`src/rtl/vga_row_display_pkg.sv`:
```
// Shared timing defaults, counter widths, pixel colour type and colour map for the VGA row display.
// VGA_PALETTE_EN selects the 16-entry colour table; otherwise pixels map to grayscale.
package vga_pkg;

  localparam int unsigned DEF_H_ACTIVE     = 640;
  localparam int unsigned DEF_H_FP         = 16;
  localparam int unsigned DEF_H_SYNC       = 96;
  localparam int unsigned DEF_H_BP         = 48;
  localparam int unsigned DEF_V_ACTIVE     = 480;
  localparam int unsigned DEF_V_FP         = 10;
  localparam int unsigned DEF_V_SYNC       = 2;
  localparam int unsigned DEF_V_BP         = 33;
  localparam int unsigned DEF_PIXEL_REPEAT = 10;
  localparam int unsigned DEF_ROW_REPEAT   = 10;
  localparam int unsigned ROW_PIXELS       = 64;

  localparam int unsigned H_W    = 10;
  localparam int unsigned V_W    = 10;
  localparam int unsigned DATA_W = 4;
  localparam int unsigned COL_W  = 6;
  localparam int unsigned PX_W   = 4;
  localparam int unsigned LIR_W  = 4;

  typedef struct packed {
    logic [1:0] r;
    logic [1:0] g;
    logic [1:0] b;
  } rgb222_t;

`ifdef VGA_PALETTE_EN
  // Dark-to-bright ramp through blue, cyan, yellow and red; entry 0 black, entry 15 white.
  localparam logic [5:0] PALETTE [16] = '{
    6'h00, 6'h01, 6'h02, 6'h03, 6'h07, 6'h0B, 6'h0F, 6'h1F,
    6'h2F, 6'h3E, 6'h3C, 6'h38, 6'h34, 6'h30, 6'h2A, 6'h3F
  };
`endif

  function automatic rgb222_t color_map(input logic [DATA_W-1:0] d);
    rgb222_t c;
`ifdef VGA_PALETTE_EN
    c = rgb222_t'(PALETTE[d]);
`else
    c.r = 2'(d >> 2);
    c.g = c.r;
    c.b = c.r;
`endif
    return c;
  endfunction

endpackage

```
`src/rtl/vga_row_display_timing.sv`:
```
// VGA raster counters with sync, active-area, row-swap and frame-start strobes derived from them.
module vga_timing
  import vga_pkg::*;
#(
  parameter int unsigned H_ACTIVE     = DEF_H_ACTIVE,
  parameter int unsigned H_FP         = DEF_H_FP,
  parameter int unsigned H_SYNC       = DEF_H_SYNC,
  parameter int unsigned H_BP         = DEF_H_BP,
  parameter int unsigned V_ACTIVE     = DEF_V_ACTIVE,
  parameter int unsigned V_FP         = DEF_V_FP,
  parameter int unsigned V_SYNC       = DEF_V_SYNC,
  parameter int unsigned V_BP         = DEF_V_BP,
  parameter int unsigned PIXEL_REPEAT = DEF_PIXEL_REPEAT,
  parameter int unsigned ROW_REPEAT   = DEF_ROW_REPEAT
) (
  input  logic             clk,
  input  logic             rst_n,
  output logic [COL_W-1:0] o_col,
  output logic             o_active_c,
  output logic             o_hsync_c,
  output logic             o_vsync_c,
  output logic             o_swap_c,
  output logic             o_frame_start_c
);

  localparam int unsigned H_TOTAL = H_ACTIVE + H_FP + H_SYNC + H_BP;
  localparam int unsigned V_TOTAL = V_ACTIVE + V_FP + V_SYNC + V_BP;

  localparam logic [H_W-1:0]   H_ACT_L    = H_W'(H_ACTIVE);
  localparam logic [H_W-1:0]   H_LAST_L   = H_W'(H_TOTAL - 1);
  localparam logic [H_W-1:0]   HS_BEG_L   = H_W'(H_ACTIVE + H_FP);
  localparam logic [H_W-1:0]   HS_END_L   = H_W'(H_ACTIVE + H_FP + H_SYNC - 1);
  localparam logic [V_W-1:0]   V_ACT_L    = V_W'(V_ACTIVE);
  localparam logic [V_W-1:0]   V_ACT_M1_L = V_W'(V_ACTIVE - 1);
  localparam logic [V_W-1:0]   V_LAST_L   = V_W'(V_TOTAL - 1);
  localparam logic [V_W-1:0]   VS_BEG_L   = V_W'(V_ACTIVE + V_FP);
  localparam logic [V_W-1:0]   VS_END_L   = V_W'(V_ACTIVE + V_FP + V_SYNC - 1);
  localparam logic [PX_W-1:0]  PX_LAST_L  = PX_W'(PIXEL_REPEAT - 1);
  localparam logic [LIR_W-1:0] LIR_LAST_L = LIR_W'(ROW_REPEAT - 1);

  logic [H_W-1:0]   r_h;
  logic [V_W-1:0]   r_v;
  logic [PX_W-1:0]  r_px;
  logic [COL_W-1:0] r_col;
  logic [LIR_W-1:0] r_lir;
  logic             w_h_last;
  logic             w_v_last;

  assign w_h_last = (r_h == H_LAST_L);
  assign w_v_last = (r_v == V_LAST_L);

  assign o_col           = r_col;
  assign o_active_c      = (r_h < H_ACT_L) && (r_v < V_ACT_L);
  assign o_hsync_c       = !((r_h >= HS_BEG_L) && (r_h <= HS_END_L));
  assign o_vsync_c       = !((r_v >= VS_BEG_L) && (r_v <= VS_END_L));
  assign o_frame_start_c = (r_h == '0) && (r_v == V_ACT_L);
  // Swap on the line whose successor begins a new row group.
  assign o_swap_c        = (r_h == H_ACT_L) &&
                           (w_v_last || ((r_v < V_ACT_M1_L) && (r_lir == LIR_LAST_L)));

  always_ff @(posedge clk or negedge rst_n) begin
    if (!rst_n) begin
      r_h   <= '0;
      r_v   <= '0;
      r_px  <= '0;
      r_col <= '0;
      r_lir <= '0;
    end else if (w_h_last) begin
      r_h   <= '0;
      r_px  <= '0;
      r_col <= '0;
      r_v   <= w_v_last ? '0 : r_v + 1'b1;
      if (r_v < V_ACT_L) begin
        r_lir <= (r_lir == LIR_LAST_L) ? '0 : r_lir + 1'b1;
      end
    end else begin
      r_h <= r_h + 1'b1;
      if (o_active_c) begin
        if (r_px == PX_LAST_L) begin
          r_px  <= '0;
          r_col <= r_col + 1'b1;
        end else begin
          r_px <= r_px + 1'b1;
        end
      end
    end
  end

endmodule

```
`src/rtl/vga_row_display.sv`:
```
// VGA row display: ping-pong 64-pixel row banks filled over valid/ready and shown on a VGA raster.
// Define VGA_PALETTE_EN for the 16-entry colour table; the default build shows grayscale.
module vga_row_display
  import vga_pkg::*;
#(
  parameter int unsigned H_ACTIVE     = DEF_H_ACTIVE,
  parameter int unsigned H_FP         = DEF_H_FP,
  parameter int unsigned H_SYNC       = DEF_H_SYNC,
  parameter int unsigned H_BP         = DEF_H_BP,
  parameter int unsigned V_ACTIVE     = DEF_V_ACTIVE,
  parameter int unsigned V_FP         = DEF_V_FP,
  parameter int unsigned V_SYNC       = DEF_V_SYNC,
  parameter int unsigned V_BP         = DEF_V_BP,
  parameter int unsigned PIXEL_REPEAT = DEF_PIXEL_REPEAT,
  parameter int unsigned ROW_REPEAT   = DEF_ROW_REPEAT
) (
  input  logic              clk,
  input  logic              rst_n,
  input  logic              wr_valid,
  input  logic [DATA_W-1:0] wr_data,
  output logic              wr_ready,
  output logic [1:0]        R,
  output logic [1:0]        G,
  output logic [1:0]        B,
  output logic              hsync,
  output logic              vsync,
  output logic              frame_start,
  output logic              underrun
);

  localparam logic [COL_W-1:0] IDX_LAST = COL_W'(ROW_PIXELS - 1);

  logic [COL_W-1:0]  w_col;
  logic              w_active;
  logic              w_hsync;
  logic              w_vsync;
  logic              w_swap;
  logic              w_frame_start;
  logic              w_wr_en;
  logic [DATA_W-1:0] w_pix;
  rgb222_t           w_rgb;

  logic [DATA_W-1:0] r_bank0 [ROW_PIXELS];
  logic [DATA_W-1:0] r_bank1 [ROW_PIXELS];
  logic              r_disp_sel;
  logic              r_fill_full;
  logic [COL_W-1:0]  r_wr_idx;

  vga_timing #(
    .H_ACTIVE     (H_ACTIVE),
    .H_FP         (H_FP),
    .H_SYNC       (H_SYNC),
    .H_BP         (H_BP),
    .V_ACTIVE     (V_ACTIVE),
    .V_FP         (V_FP),
    .V_SYNC       (V_SYNC),
    .V_BP         (V_BP),
    .PIXEL_REPEAT (PIXEL_REPEAT),
    .ROW_REPEAT   (ROW_REPEAT)
  ) u_timing (
    .clk             (clk),
    .rst_n           (rst_n),
    .o_col           (w_col),
    .o_active_c      (w_active),
    .o_hsync_c       (w_hsync),
    .o_vsync_c       (w_vsync),
    .o_swap_c        (w_swap),
    .o_frame_start_c (w_frame_start)
  );

  // A write landing on the frame-start cycle is dropped by the clear.
  assign wr_ready = ~r_fill_full;
  assign w_wr_en  = wr_valid & ~r_fill_full & ~w_frame_start;
  assign w_pix    = r_disp_sel ? r_bank1[w_col] : r_bank0[w_col];
  assign w_rgb    = color_map(w_pix);

  // The bank not selected for display is the fill bank; contents are not reset.
  always_ff @(posedge clk) begin
    if (w_wr_en && r_disp_sel) begin
      r_bank0[r_wr_idx] <= wr_data;
    end
    if (w_wr_en && !r_disp_sel) begin
      r_bank1[r_wr_idx] <= wr_data;
    end
  end

  always_ff @(posedge clk or negedge rst_n) begin
    if (!rst_n) begin
      r_wr_idx    <= '0;
      r_fill_full <= 1'b0;
      r_disp_sel  <= 1'b0;
      underrun    <= 1'b0;
    end else if (w_frame_start) begin
      r_wr_idx    <= '0;
      r_fill_full <= 1'b0;
      underrun    <= 1'b0;
    end else begin
      if (w_wr_en) begin
        if (r_wr_idx == IDX_LAST) begin
          r_fill_full <= 1'b1;
          r_wr_idx    <= '0;
        end else begin
          r_wr_idx <= r_wr_idx + 1'b1;
        end
      end
      // Swap decision uses the registered full flag, so a same-cycle last write is an underrun.
      if (w_swap) begin
        if (r_fill_full) begin
          r_disp_sel  <= ~r_disp_sel;
          r_fill_full <= 1'b0;
        end else begin
          underrun <= 1'b1;
        end
      end
    end
  end

  always_ff @(posedge clk or negedge rst_n) begin
    if (!rst_n) begin
      R           <= 2'b00;
      G           <= 2'b00;
      B           <= 2'b00;
      hsync       <= 1'b1;
      vsync       <= 1'b1;
      frame_start <= 1'b0;
    end else begin
      R           <= w_active ? w_rgb.r : 2'b00;
      G           <= w_active ? w_rgb.g : 2'b00;
      B           <= w_active ? w_rgb.b : 2'b00;
      hsync       <= w_hsync;
      vsync       <= w_vsync;
      frame_start <= w_frame_start;
    end
  end

endmodule

```
`config.mk`:
```
export PLATFORM = ihp-sg13g2
export DESIGN_NAME = vga_row_display
export DESIGN_NICKNAME = d
export VERILOG_FILES = /design/src/rtl/vga_row_display_pkg.sv /design/src/rtl/vga_row_display_timing.sv /design/src/rtl/vga_row_display.sv
export SDC_FILE = /design/constraint.sdc
export NUM_CORES = 1
export LEC_CHECK = 0
export BUFFER_PORTS_ARGS = -buffer_cell sg13g2_buf_4
export CORE_AREA = 18 18 268 271
export CTS_CLUSTER_SIZE = 5
export DETAILED_ROUTE_END_ITERATION = 10
export DIE_AREA = 0 0 286 289
export GPL_ROUTABILITY_DRIVEN = 0
export PLACE_DENSITY = 0.59
export SETUP_SLACK_MARGIN = 0.15
export SKIP_CTS_REPAIR_TIMING = 1
export SLEW_MARGIN = 25
export SYNTH_ARGS = -nofsm -noshare
export SYNTH_HDL_FRONTEND = slang
export SYNTH_SLANG_ARGS = --single-unit
```
`constraint.sdc`:
```
create_clock -name clk -period 2.9 [get_ports clk]
set_input_delay 0.145 -clock clk [delete_from_list [all_inputs] [get_ports clk]]
set_output_delay 0.145 -clock clk [all_outputs]
set_load 0.05 [all_outputs]
```
# Yosys cells after proc, flatten, opt, wreduce, memory -nomap -nowiden
# Memories as Yosys holds them, arrays and structs flattened.
# Index checks and enable logic that the tools add are counted.
# totals
ramBits	512
input_bits	7
ff_bits	48
n_memories	2
# memory_table
memory	words	width	rd	rd_ports_with_merged_regs	wr	line_no	rtl
r_bank0	64	4	1	0	1	vga_row_display.sv:43	logic [DATA_W-1:0] r_bank0 [ROW_PIXELS];
r_bank1	64	4	1	0	1	vga_row_display.sv:44	logic [DATA_W-1:0] r_bank1 [ROW_PIXELS];
# classes
mux	26
order_cmp	7
eq_ne	8
add_sub_neg	6
n_reduce_logical	21
bitwise	5
# op_table
op	n
2-to-1 mux 6 bit	6
== test 10 bit, second input constant	3
adder 10 x 1 -> 10 bit, second input constant	2
less-than comparator 10 x 9 -> 1 bit, second input constant	2
2-to-1 mux 10 bit	2
2-to-1 mux 4 bit	5
adder 6 x 1 -> 6 bit, second input constant	2
2-to-1 mux 1 bit	12
== test 10 x 9 -> 1 bit, second input constant	1
>= comparator 10 bit, second input constant	1
>= comparator 10 x 9 -> 1 bit, second input constant	1
<= comparator 10 bit, second input constant	1
<= comparator 10 x 9 -> 1 bit, second input constant	1
zero test 10 bit	1
less-than comparator 10 bit, second input constant	1
adder 4 x 1 -> 4 bit, second input constant	2
== test 4 bit, second input constant	2
logical AND 1 bit	8
nonzero test 2 bit	4
== test 6 bit, second input constant	1
AND reduction 2 bit	3
zero test 1 bit	3
NOT 1 bit	3
AND reduction 3 bit	1
other kinds (4)	5

# Logic depth before layout (Yosys ltp)
# Gate-level depths: netlist of run 1.
# logic_depth
depth_word	8
ltp_mapped	10
ltp_nobuf	7

# Cells and area by module
# From an unflattened synthesis of run 1, not the netlist that was laid out.
# unflattened
hier_cells	1171
hier_area_um2	27487.9
# by_module_without_submodules
module	cells_each	n_inst	seq_area_each_um2	area_per_inst_um2
vga_row_display	967	1	13227.0	24082.2
vga_timing	204	1	1665.6	3405.6

# Worst setup path after synthesis of run 1
# OpenSTA, ideal clock, no wires.
# synth_path
path_type	register to register
from	reg u_timing.r_v[6]
to	mem r_bank0[3][2]
stages_incl_launch_ff	11
n_path_buf	3
t_arrival_ps	1222
slack_ps	1556
setup_time_ps	122
required_time_ps	2778
cell_sequence	dfrbpq_1 > buf_8 > nand4_1 > nor4_2 > and4_1 > buf_8 > nor2_2 > and3_1 > buf_4 > nand2_2 > mux2_1
# synth_via
elab_chain_cells	7
# synth_lines
item	line_no	rtl
start, declared	vga_row_display_timing.sv:42	logic [V_W-1:0] r_v;
start signal, assigned	vga_row_display_timing.sv:72	r_v <= w_v_last ? '0 : r_v + 1'b1;
== test 10 x 9 -> 1 bit	vga_row_display_timing.sv:56	assign o_frame_start_c = (r_h == '0) && (r_v == V_ACT_L);
logical AND 1 bit	vga_row_display_timing.sv:56	
NOT 1 bit (no line)	n/a	
bitwise AND 1 bit	vga_row_display.sv:73	assign w_wr_en = wr_valid & ~r_fill_full & ~w_frame_start;
logical AND 1 bit	vga_row_display.sv:79	if (w_wr_en && r_disp_sel) begin
2-to-1 mux 1 bit	vga_row_display.sv:79	
2-to-1 mux 1 bit (not written as such)	vga_row_display.sv:80	r_bank0[r_wr_idx] <= wr_data;
end, declared	vga_row_display.sv:43	
# Every way passes these cells.

# Worst setup path after layout of run 1
# layout_path
from	reg u_timing.r_v[6]
to	mem r_bank0[31][3]
# Same word-level chain as after synthesis.

==> results.json, run 1 <==
{
  "slack_of_the_worst_reg_to_reg_path_ns": 0.89,
  "drt_wl_total_um": 51400,
  "fp.dieArea_um2": 82700,
  "place_area_um2": 29600,
  "data_required_critical_path_ns": 3.17,
  "ff2ff_path_depth": 8,
  "worstHoldEndpoint": "r_wr_idx[2]$_DFFE_PN0P_",
  "cts_tree": "built",
  "path_class": "flip-flop to flip-flop",
  "pins_over_their_fanout_limit": 1,
  "holdPathStages": 5,
  "slew_headroom_pct": 79.1,
  "timing.max_cap.violations": 0,
  "drt_first_iter_violations": 552,
  "finalHoldViolCount": 0,
  "first_global_vias": 10600,
  "setup_viol_count_final": 0,
  "finalHoldWorstSlack_ns": 0.119,
  "initial_core_util_pct": 44.7,
  "clock_sink_count": 304,
  "syn-instance-count": 1275,
  "grt_pass1_wl_um": 78000,
  "number_of_nets_in_the_layout": 1633,
  "vias_per_cell": 6.04,
  "coreArea_um2": 62300,
  "total_routing_usage_reported_by_global_routing_pct": 8.25,
  "total_negative_setup_slacks_ns": 0,
  "antenna_violations_before_repair": 0,
  "routed-via-count": 9840,
  "timing.final.max_slew_violations": 0,
  "critical_path.max_stage_delay_ns": 0.30,
  "startpoint_type": "flip-flop",
  "reg2reg_to": "r_bank0[31][3]$_DFFE_PP_",
  "post-place-ws_ns": 0.890,
  "synth_ff_type": "sg13g2_dfrbpq_1",
  "worst_hold_startpoint": "wr_valid",
  "drc_errors": 0,
  "synth.yosys.seq_area_share_pct": 53.5,
  "cp_slowest_cell": "sg13g2_and2_1",
  "critical_path.cell_chain": "nand4_1, nor4_2, and4_1, buf_1, nor2b_2, and2_1, nand2_2, mux2_1",
  "period_share_pct": 69.1,
  "tritoncts.num_buffers": 78,
  "finalWorstPathRequiredPeriod_ns": 2.01,
  "n_tap_cell": 0,
  "ctsHtreeMaxLevel": 4,
  "worstPathArrival_ns": 2.28,
  "regToRegStartpoint": "u_timing.r_v[6]$_DFFE_PN0P_",
  "fmaxAchievable_mhz": 499,
  "chipHeight_um": 289,
  "drt_pass1_iterations": 5,
  "wire_per_inst_um": 31.5,
  "cts-root-to-sink-buffers": 3,
  "grt_setup_unrepaired": "no",
  "synthDistinctLibCells": 37,
  "cellLeakagePower_nw": 2040,
  "layout_setup_ws_ns": 0.895,
  "dp_cells": 1543,
  "area_growth_syn_to_layout_pct": 19.7,
  "instances_no_fill": 1628,
  "die_w_um": 286,
  "final_design_area_no_fill_um2": 33300,
  "drive_gt1_share_pct": 13.0,
  "globalRoute.totalOverflow": 0,
  "worst_pin_slew_ns": 0.523,
  "fp-row-count": 66,
  "max-vdd-ir-drop_v": 0.00584,
  "outcome": "complete, but fails checks",
  "top_level_ports": 18,
  "pin_count_of_the_biggest_net_entering_global_routing": 17,
  "power.density_nw_per_um2": 343,
  "fin_skew_ns": 0.00518,
  "timing.critical_path.fanout_max": 8,
  "clock_tree.root_cell": "sg13g2_buf_8",
  "detailed_place_hpwl_um": 37300,
  "yosysWarnings": 1,
  "antenna_violating_nets_post_route": 0,
  "numPortBuffers": 15,
  "cts.reportedPaths.clkPinSlew_ns": 0.02,
  "setup.worst_path.end_class": "flip-flop",
  "worstSkewPairLatency_ns": 0.39,
  "min_path_type": "primary input to flip-flop",
  "mappedNetlistArea_um2": 27800,
  "violated_checks": "fanout limit",
  "syn_area_per_cell_um2": 21.8,
  "yosys_register_bits": 304,
  "diodes": 0
}
## how the worst max path moves through the flow
| stage | start | to | cells past startpoint |
|---|---|---|---|
| after CTS | u_timing.r_v[6]$_DFFE_PN0P_ | r_bank0[19][3]$_DFFE_PP_ | 8 |
| final | u_timing.r_v[6]$_DFFE_PN0P_ | r_bank0[31][3]$_DFFE_PP_ | 8 |
| after global routing | u_timing.r_v[6]$_DFFE_PN0P_ | r_bank0[19][3]$_DFFE_PP_ | 8 |
| after global placement | u_timing.o_col[2]$_DFFE_PN0P_ | B[0]$_DFF_PN0_ | 10 |
| after floorplan | u_timing.r_v[6]$_DFFE_PN0P_ | r_bank0[3][2]$_DFFE_PP_ | 10 |
| after detailed placement | u_timing.o_col[2]$_DFFE_PN0P_ | B[0]$_DFF_PN0_ | 10 |
## cells in the mapped netlist (7+ instances only)
| cell | count | area [µm²] |
|---|---|---|
| sg13g2_xor2_1 | 7 | 102 |
| sg13g2_nor3_1 | 19 | 172 |
| sg13g2_nand2b_1 | 27 | 245 |
| sg13g2_and3_1 | 10 | 127 |
| sg13g2_mux4_1 | 31 | 1180 |
| sg13g2_nor2_2 | 58 | 631 |
| sg13g2_inv_1 | 19 | 103 |
| sg13g2_mux2_1 | 304 | 5520 |
| sg13g2_a221oi_1 | 15 | 218 |
| sg13g2_a21o_1 | 8 | 102 |
| sg13g2_xnor2_1 | 18 | 261 |
| sg13g2_buf_2 | 30 | 272 |
| sg13g2_nor2_1 | 74 | 537 |
| sg13g2_nand2_1 | 39 | 283 |
| sg13g2_and2_1 | 24 | 218 |
| sg13g2_buf_8 | 8 | 189 |
| sg13g2_a21oi_1 | 32 | 290 |
| sg13g2_buf_1 | 56 | 406 |
| sg13g2_o21ai_1 | 44 | 399 |
| sg13g2_nand3_1 | 15 | 136 |
| sg13g2_nor2b_1 | 16 | 145 |
| sg13g2_nand2_2 | 39 | 425 |
| sg13g2_buf_4 | 14 | 203 |
| sg13g2_a22oi_1 | 26 | 282 |
| sg13g2_dfrbpq_1 | 304 | 14900 |
## where the power goes
part / total [mW] / internal (mW) / switching (mW)
Clock: 5.59 / 4.02 / 1.57
Combinational: 0.124 / 0.0325 / 0.0916
Sequential: 5.70 / 5.70 / 0.00773
Total: 11.4 / 9.75 / 1.67
## cells in the final DEF, fill, tap and decap left out, types with 27 or more instances in the layout
cell and count:
sg13g2_mux2_1 304, sg13g2_nand2_1 39, sg13g2_nor2_2 58, sg13g2_nand2b_1 27, sg13g2_o21ai_1 44, sg13g2_a21oi_1 32, sg13g2_nand2_2 39, sg13g2_dfrbpq_1 304
sg13g2_nor2_1 74, sg13g2_mux4_1 31, sg13g2_tiehi 256, sg13g2_buf_1 103, sg13g2_buf_16 80
## cell type report
cell class | count | area, µm²
multi-input combinational | 841 | 11700
clock buffer | 81 | 3650
clock inverter | 1 | 5.44
fill | 3268 | 29000
tie | 256 | 1860
inverter | 21 | 118
sequential | 304 | 14900
timing repair buffer | 124 | 1040
## flip-flops by register name, summed over array words and instances (netlist names)
| register | cells |
|---|---|
| vsync | 1 |
| frame_start | 1 |
| u_timing.r_h | 10 |
| hsync | 1 |
| u_timing.r_v | 10 |
| r_wr_idx | 6 |
| r_bank1 | 128 |
| r_disp_sel | 1 |
| B | 2 |
| underrun | 1 |
| u_timing.o_col | 6 |
| u_timing.r_px | 4 |
| r_fill_full | 1 |
| r_bank0 | 128 |
| u_timing.r_lir | 4 |
## logic make-up (layout without fill, tap and decap cells)
kind of cell / Yosys count / count (layout) / share of synthesized area (%)
compound gates: 125 / 125 / 4.64
mux: 335 / 335 / 24.1
buf+inv: 129 / 227 / 4.27
flops: 304 / 304 / 53.5
xor+xnor: 25 / 25 / 1.30
other cells: 1 / 256 / 0.0261
simple gates: 356 / 356 / 12.2
## worst max-delay path: cells and delay by family (launching register included)
family,cells,cell delay (ns)
mux,1,0.18
simple gates,6,1.22
flops,1,0.23
buf+inv,1,0.24
## routing by layer
layer	vias up	GRT usage, %	routed length, µm
Metal1	5206	-	-
Metal2	4510	19.4	26700
Metal3	124	14.0	23800
Metal4	0	0	861
Metal5	-	0	0
## metrics by stage
| stage | util (%) | power, mW |
|---|---|---|
| 2_1_floorplan | - | 5.82 |
| 3_3_place_gp | 47.5 | 5.86 |
| 3_5_place_dp | 47.5 | 5.86 |
| 4_1_cts | 53.4 | 11.5 |
| 5_1_grt | 53.5 | 11.7 |
| 6_report | 53.5 | 11.4 |
Power figures use the tool's default switching activity.
==> inputs of run 2 (changes only) <==
--- a/config.mk
+++ b/config.mk
@@ -5,6 +5,7 @@
 export SDC_FILE = /design/constraint.sdc
 export NUM_CORES = 1
 export LEC_CHECK = 0
+export ABC_AREA = 1
 export BUFFER_PORTS_ARGS = -buffer_cell sg13g2_buf_4
 export CORE_AREA = 18 18 268 271
 export CTS_CLUSTER_SIZE = 5
==> constraint.sdc (replaced) <==
create_clock -name clk -period 2.1 [get_ports clk]
set_input_delay 0.105 -clock clk [delete_from_list [all_inputs] [get_ports clk]]
set_output_delay 0.105 -clock clk [all_outputs]
set_load 0.05 [all_outputs]
==> results.json, run 2 <==
{
  "synth_top_cells_by_area": "sg13g2_dfrbpq_1 54%, sg13g2_nand2_1 15%, sg13g2_o21ai_1 9.6%, sg13g2_nor2_1 4.5%, sg13g2_nand3_1 3.7%",
  "antenna_violating_nets_post_route": 0,
  "slew_headroom_pct": 81.2,
  "yosys_register_bits": 304,
  "holdPathStages": 3,
  "grt_setup_unrepaired": "no",
  "die_w_um": 286,
  "synth.yosys.seq_area_share_pct": 53.6,
  "yosysWarnings": 1,
  "min_path_type": "primary input to flip-flop",
  "pin_count_of_the_biggest_net_entering_global_routing": 17,
  "worst_pin_slew_ns": 0.472,
  "area_of_the_multi_input_gates_um2": 11400,
  "ff2ff_path_depth": 13,
  "fp.dieArea_um2": 82700,
  "n_tap_cell": 0,
  "timing.final.max_slew_violations": 0,
  "mostFrequentLayoutCell": "sg13g2_nand2_1",
  "vias_per_cell": 5.75,
  "synth_mux_area_share_pct": 0.0654,
  "clkPwrFrac_pct": 49.4,
  "grt_pass1_wl_um": 90600,
  "worstHoldEndpoint": "r_bank1[30][3]$_DFFE_PP_",
  "combinationalPowerShare_pct": 0.9,
  "ff_latch_area_um2": 14900,
  "initial_core_util_pct": 44.6,
  "critPathTopFamily": "simple AND/OR/NAND/NOR gates",
  "netlist.area_leader.share_pct": 53.6,
  "path_class": "flip-flop to flip-flop",
  "synth_comb_area_leader": "simple AND/OR/NAND/NOR gates",
  "drt_wl_total_um": 58900,
  "violated_checks": "fanout limit",
  "tritoncts.num_buffers": 78,
  "number_of_nets_in_the_layout": 2324,
  "critical_path.max_stage_delay_ns": 0.29,
  "data_required_critical_path_ns": 2.35,
  "outcome": "complete, but fails checks",
  "slack_of_the_worst_reg_to_reg_path_ns": 0.29,
  "critical_path.cell_chain": "inv_1, nor2_1, buf_1, nand3b_1, nand3_1, nor2_1, nor2_1, nand2_1, nand2_1, nand2_1, nand3_1, nand2_1, nor2b_1",
  "finalWorstPathRequiredPeriod_ns": 1.81,
  "path_depth": 13,
  "coreArea_um2": 62300,
  "detailed_place_hpwl_um": 44100,
  "worstPathArrival_ns": 2.05,
  "switching_share_pct": 14.9,
  "layout_setup_ws_ns": 0.295,
  "synth_common_cells": "590 x sg13g2_nand2_1, 304 x sg13g2_dfrbpq_1, 294 x sg13g2_o21ai_1",
  "syn-instance-count": 1910,
  "metal2Wirelength_um": 29300,
  "ctsHtreeMaxLevel": 4,
  "antenna_violations_before_repair": 0,
  "wire_per_inst_um": 25.4,
  "internal_power_mw": 13.4,
  "chipHeight_um": 289,
  "period_share_pct": 86.0,
  "setup.worst_path.end_class": "flip-flop",
  "total_routing_usage_reported_by_global_routing_pct": 9.39,
  "fmaxAchievable_mhz": 554,
  "drive_gt1_share_pct": 6.17,
  "yosys.cell_count.top_type": "sg13g2_nand2_1",
  "reg_top3": "r_bank0 (128), r_bank1 (128)",
  "worstSkewPairLatency_ns": 0.40,
  "cts.reportedPaths.clkPinSlew_ns": 0.02,
  "post_synthesis_simple_gate_area_fraction_pct": 28.3,
  "max-vdd-ir-drop_v": 0.0117,
  "fin_skew_ns": 0.00858,
  "drt_pass1_iterations": 4,
  "first_global_vias": 13600,
  "synthDistinctLibCells": 31,
  "cellLeakagePower_nw": 1950,
  "mappedNetlistArea_um2": 27800,
  "place_area_um2": 30300,
  "timing.max_cap.violations": 0,
  "cts_tree": "built",
  "setup_viol_count_final": 0,
  "cp_slowest_cell": "sg13g2_buf_1",
  "regToRegStartpoint": "u_timing.o_col[1]$_DFFE_PN0P_",
  "netlist.top_cell.by_area": "sg13g2_dfrbpq_1",
  "diodes": 0,
  "drc_errors": 0,
  "area_growth_syn_to_layout_pct": 22.3,
  "metal3_length_um": 27600,
  "cts-root-to-sink-buffers": 3,
  "synth_ff_type": "sg13g2_dfrbpq_1",
  "pins_over_their_fanout_limit": 1,
  "fp-row-count": 66,
  "most-common-layout-cells": "590 x sg13g2_nand2_1, 304 x sg13g2_dfrbpq_1, 294 x sg13g2_o21ai_1",
  "n_fill_cell": 3510,
  "clock_sink_count": 304,
  "synthesized_area_fraction_occupied_by_ao_oa_aoi_and_oai_cells_pct": 12.2,
  "numPortBuffers": 15,
  "syn_area_per_cell_um2": 14.5,
  "startpoint_type": "flip-flop",
  "power.density_nw_per_um2": 464,
  "clock_tree.root_cell": "sg13g2_buf_8",
  "worst_hold_startpoint": "wr_data[3]",
  "final_design_area_no_fill_um2": 34000,
  "post-place-ws_ns": 0.265,
  "synth_xor_area_share_pct": 0.471,
  "top_level_ports": 18,
  "critical-path-top-cell-by-count": "sg13g2_nand2_1",
  "metal4_wirelength_um": 1920,
  "total_negative_setup_slacks_ns": 0,
  "reg2reg_to": "B[0]$_DFF_PN0_",
  "drt_first_iter_violations": 676,
  "globalRoute.totalOverflow": 0,
  "share_seq_of_total_power_pct": 49.7,
  "power_switching_mw": 2.34,
  "timing.critical_path.fanout_max": 7,
  "routed-via-count": 13300,
  "cp_num_buf_inv": 2,
  "finalHoldViolCount": 0
}
[run 2: cell count changes after synthesis, sizes merged, moves of 29 or more]
cell	previous run	this run
nor2	132	178
mux2	304	1
inv	21	106
nand2	78	594
nand3	15	113
o21ai	44	294
a21oi	32	61
mux4	31	0
[run 2: logic make-up after synthesis]
family          count (synthesis)
compound gates                369
xor+xnor                        9
buf+inv                       215
flops                         304
mux                             1
other cells                     1
simple gates                 1011
[run 2: worst max-delay path by stage]
stage                                  startpoint  slack [ns]                        to
global route        u_timing.o_col[1]$_DFFE_PN0P_        0.16            B[0]$_DFF_PN0_
CTS                     u_timing.r_h[5]$_DFF_PN0_        0.21  r_bank0[24][2]$_DFFE_PP_
finish              u_timing.o_col[1]$_DFFE_PN0P_        0.29            B[0]$_DFF_PN0_
floorplan           u_timing.o_col[1]$_DFFE_PN0P_        0.86            B[0]$_DFF_PN0_
detailed placement      u_timing.r_h[5]$_DFF_PN0_        0.27  r_bank0[24][2]$_DFFE_PP_
global placement        u_timing.r_h[5]$_DFF_PN0_        0.27  r_bank0[24][3]$_DFFE_PP_
[run 2: cell type report]
type,instances,area share [%]
clock inverter,1,0.0160
clock buffer,81,10.8
sequential,304,43.9
inverter,106,1.73
timing repair buffer,181,4.60
multi-input combinational,1390,33.6
tie,256,5.47
[run 2: layer usage]
metal | vias up | global-route usage, % | part of all wire (%)
Metal5 | - | 0 | 0
Metal4 | 0 | 0.236 | 3.3
Metal1 | 7000 | - | -
Metal2 | 6101 | 21.2 | 50
Metal3 | 242 | 16.5 | 47
[run 2: per-stage QoR]
step	total power [mW]	util, %	std cells	hold WS (ns)
final	15.7	54.5	2319	0.0592
after global routing	16.1	54.5	2319	0.0576
after CTS	15.8	54.5	2317	-0.125
after detailed placement	8.02	48.6	2235	0.269
after global placement	8.02	48.6	2235	0.258
after floorplan	7.97	-	2165	0.202
[run 2: power by group through the flow]
stage | logic [mW] | registers, mW | clock network (mW)
floorplan | 0.0855 | 7.88 | 0
global placement | 0.139 | 7.88 | 0
detailed placement | 0.139 | 7.88 | 0
CTS | 0.139 | 7.82 | 7.81
global route | 0.168 | 7.82 | 8.07
finish | 0.145 | 7.82 | 7.77
[run 2: tightest hold or removal path, stage by stage]
cell and delay (ns):
sg13g2_buf_4 0.06, sg13g2_inv_1 0.15, sg13g2_o21ai_1 0.10
==> inputs of run 3 (changes only) <==
--- a/config.mk
+++ b/config.mk
@@ -12,6 +12,7 @@
 export DETAILED_ROUTE_END_ITERATION = 10
 export DIE_AREA = 0 0 286 289
 export GPL_ROUTABILITY_DRIVEN = 0
+export GPL_TIMING_DRIVEN = 0
 export PLACE_DENSITY = 0.59
 export SETUP_SLACK_MARGIN = 0.15
 export SKIP_CTS_REPAIR_TIMING = 1
==> results.json, run 3 (synthesis gave the netlist of run 2 again) <==
{
  "share_seq_of_total_power_pct": 49.4,
  "antenna_violations_before_repair": 0,
  "max-vdd-ir-drop_v": 0.0288,
  "fmaxAchievable_mhz": 517,
  "regToRegStartpoint": "u_timing.o_col[0]$_DFFE_PN0P_",
  "diodes": 0,
  "setup_viol_count_final": 0,
  "coreArea_um2": 62300,
  "n_tap_cell": 0,
  "die_w_um": 286,
  "min_path_type": "primary input to async pin",
  "cts_tree": "built",
  "critical_path.max_stage_delay_ns": 0.21,
  "globalRoute.totalOverflow": 0,
  "detailed_place_hpwl_um": 62200,
  "worstSkewPairLatency_ns": 0.40,
  "critical-path-top-cell-by-count": "sg13g2_nand3_1",
  "finalWorstPathRequiredPeriod_ns": 1.93,
  "setup.worst_path.end_class": "flip-flop",
  "first_global_vias": 14100,
  "ff2ff_path_depth": 15,
  "cp_slowest_cell": "sg13g2_dfrbpq_1",
  "cts-root-to-sink-buffers": 3,
  "fin_skew_ns": 0.00649,
  "timing.final.max_slew_violations": 0,
  "mostFrequentLayoutCell": "sg13g2_nand2_1",
  "grt_pass1_wl_um": 115000,
  "area_growth_syn_to_layout_pct": 26.3,
  "drive_gt1_share_pct": 10.2,
  "totalPowerFinal_mw": 15.8,
  "routed-via-count": 14700,
  "layout_setup_ws_ns": 0.166,
  "internal_power_mw": 13.4,
  "wire_per_inst_um": 34.6,
  "period_share_pct": 92.1,
  "chipHeight_um": 289,
  "antenna_violating_nets_post_route": 0,
  "power_switching_mw": 2.43,
  "cellLeakagePower_nw": 1890,
  "drt_first_iter_violations": 1136,
  "post-place-ws_ns": -0.787,
  "total_negative_setup_slacks_ns": 0,
  "slew_headroom_pct": 71.0,
  "outcome": "complete, but fails checks",
  "worst_pin_slew_ns": 0.726,
  "numPortBuffers": 15,
  "number_of_nets_in_the_layout": 2379,
  "power.density_nw_per_um2": 451,
  "timing.max_cap.violations": 0,
  "tritoncts.num_buffers": 78,
  "most-common-layout-cells": "558 x sg13g2_nand2_1, 304 x sg13g2_dfrbpq_1, 294 x sg13g2_o21ai_1",
  "drc_errors": 0,
  "reg2reg_to": "B[1]$_DFF_PN0_",
  "slack_of_the_worst_reg_to_reg_path_ns": 0.17,
  "combinationalPowerShare_pct": 1.2,
  "cts.reportedPaths.clkPinSlew_ns": 0.02,
  "vias_per_cell": 6.19,
  "clock_sink_count": 304,
  "critical_path.cell_chain": "buf_4, buf_2, nand2_2, nor2_2, buf_8, buf_2, buf_4, inv_1, nor2b_1, nor2_1, nand3_1, nand3_1, nand3_1, nand3_1, a21oi_1",
  "worstPathArrival_ns": 2.20,
  "metal4_wirelength_um": 6660,
  "total_routing_usage_reported_by_global_routing_pct": 12.9,
  "initial_core_util_pct": 44.6,
  "switching_share_pct": 15.4,
  "startpoint_type": "flip-flop",
  "top_level_ports": 18,
  "ctsHtreeMaxLevel": 4,
  "grt_setup_unrepaired": "yes",
  "metal3_length_um": 37700,
  "fp-row-count": 66,
  "pins_over_their_fanout_limit": 1,
  "path_class": "flip-flop to flip-flop",
  "reg_top3": "r_bank0 (128), r_bank1 (128)",
  "finalHoldViolCount": 0,
  "data_required_critical_path_ns": 2.37,
  "metal2Wirelength_um": 37500,
  "pin_count_of_the_biggest_net_entering_global_routing": 17,
  "critPathLaunch": "u_timing.o_col[0]$_DFFE_PN0P_",
  "clock_tree.root_cell": "sg13g2_buf_8",
  "fp.dieArea_um2": 82700,
  "drt_wl_total_um": 82000,
  "drt_pass1_iterations": 5,
  "timing.critical_path.to": "B[1]$_DFF_PN0_",
  "clkPwrFrac_pct": 49.4,
  "timing.critical_path.fanout_max": 8,
  "violated_checks": "fanout limit"
}
==> run 3: worst min path at each step <==
stage	slack (ns)	endpoint	from
after global routing	0.004	u_timing.r_v[6]$_DFFE_PN0P_	rst_n
final	0.03	u_timing.r_v[6]$_DFFE_PN0P_	rst_n
after CTS	-0.006	r_bank0[1][3]$_DFFE_PP_	wr_data[3]
after detailed placement	0.27	u_timing.r_h[0]$_DFF_PN0_	u_timing.r_h[0]$_DFF_PN0_
after floorplan	0.20	B[0]$_DFF_PN0_	rst_n
after global placement	0.26	u_timing.r_h[0]$_DFF_PN0_	u_timing.r_h[0]$_DFF_PN0_
==> run 3: worst max-delay path, delay by kind of cell, from the launching register on <==
kind	cells	cell delay [ns]
flops	1	0.21
simple gates	8	0.71
buf+inv	6	0.76
compound gates	1	0.12
==> run 3: power by group through the flow <==
| stage | sequential, mW | clock (mW) | combinational [mW] |
|---|---|---|---|
| 2_1_floorplan | 7.88 | 0 | 0.0855 |
| 3_3_place_gp | 7.88 | 0 | 0.151 |
| 3_5_place_dp | 7.88 | 0 | 0.182 |
| 4_1_cts | 7.82 | 7.82 | 0.183 |
| 5_1_grt | 7.82 | 8.08 | 0.212 |
| 6_report | 7.82 | 7.82 | 0.191 |
==> run 3: cell type report <==
class,instances,area (µm²)
clock buffer,81,3650
clock inverter,1,5.44
multi-input combinational,1390,11500
inverter,106,593
fill,3479,27200
sequential,304,14900
tie,256,1860
timing repair buffer,127,1520
buffer,109,1020
==> run 3: layer usage <==
metal   share of wire [%]  vias to the layer above  track usage [%]
Metal1                  -                     7120                -
Metal2                 46                     6902             29.1
Metal3                 46                      660             22.0
Metal4                8.1                       16             1.31
Metal5               0.10                        -                0
==> run 3: through the flow <==
step	hold slack, ns	cell area (µm²)	cells	util (%)
detailed placement	0.266	30500	2278	49.1
floorplan	0.202	29600	2165	-
global route	0.00438	35100	2374	56.3
finish	0.0271	35100	2374	56.3
global placement	0.259	29800	2180	47.9
CTS	-0.00605	34200	2360	54.9
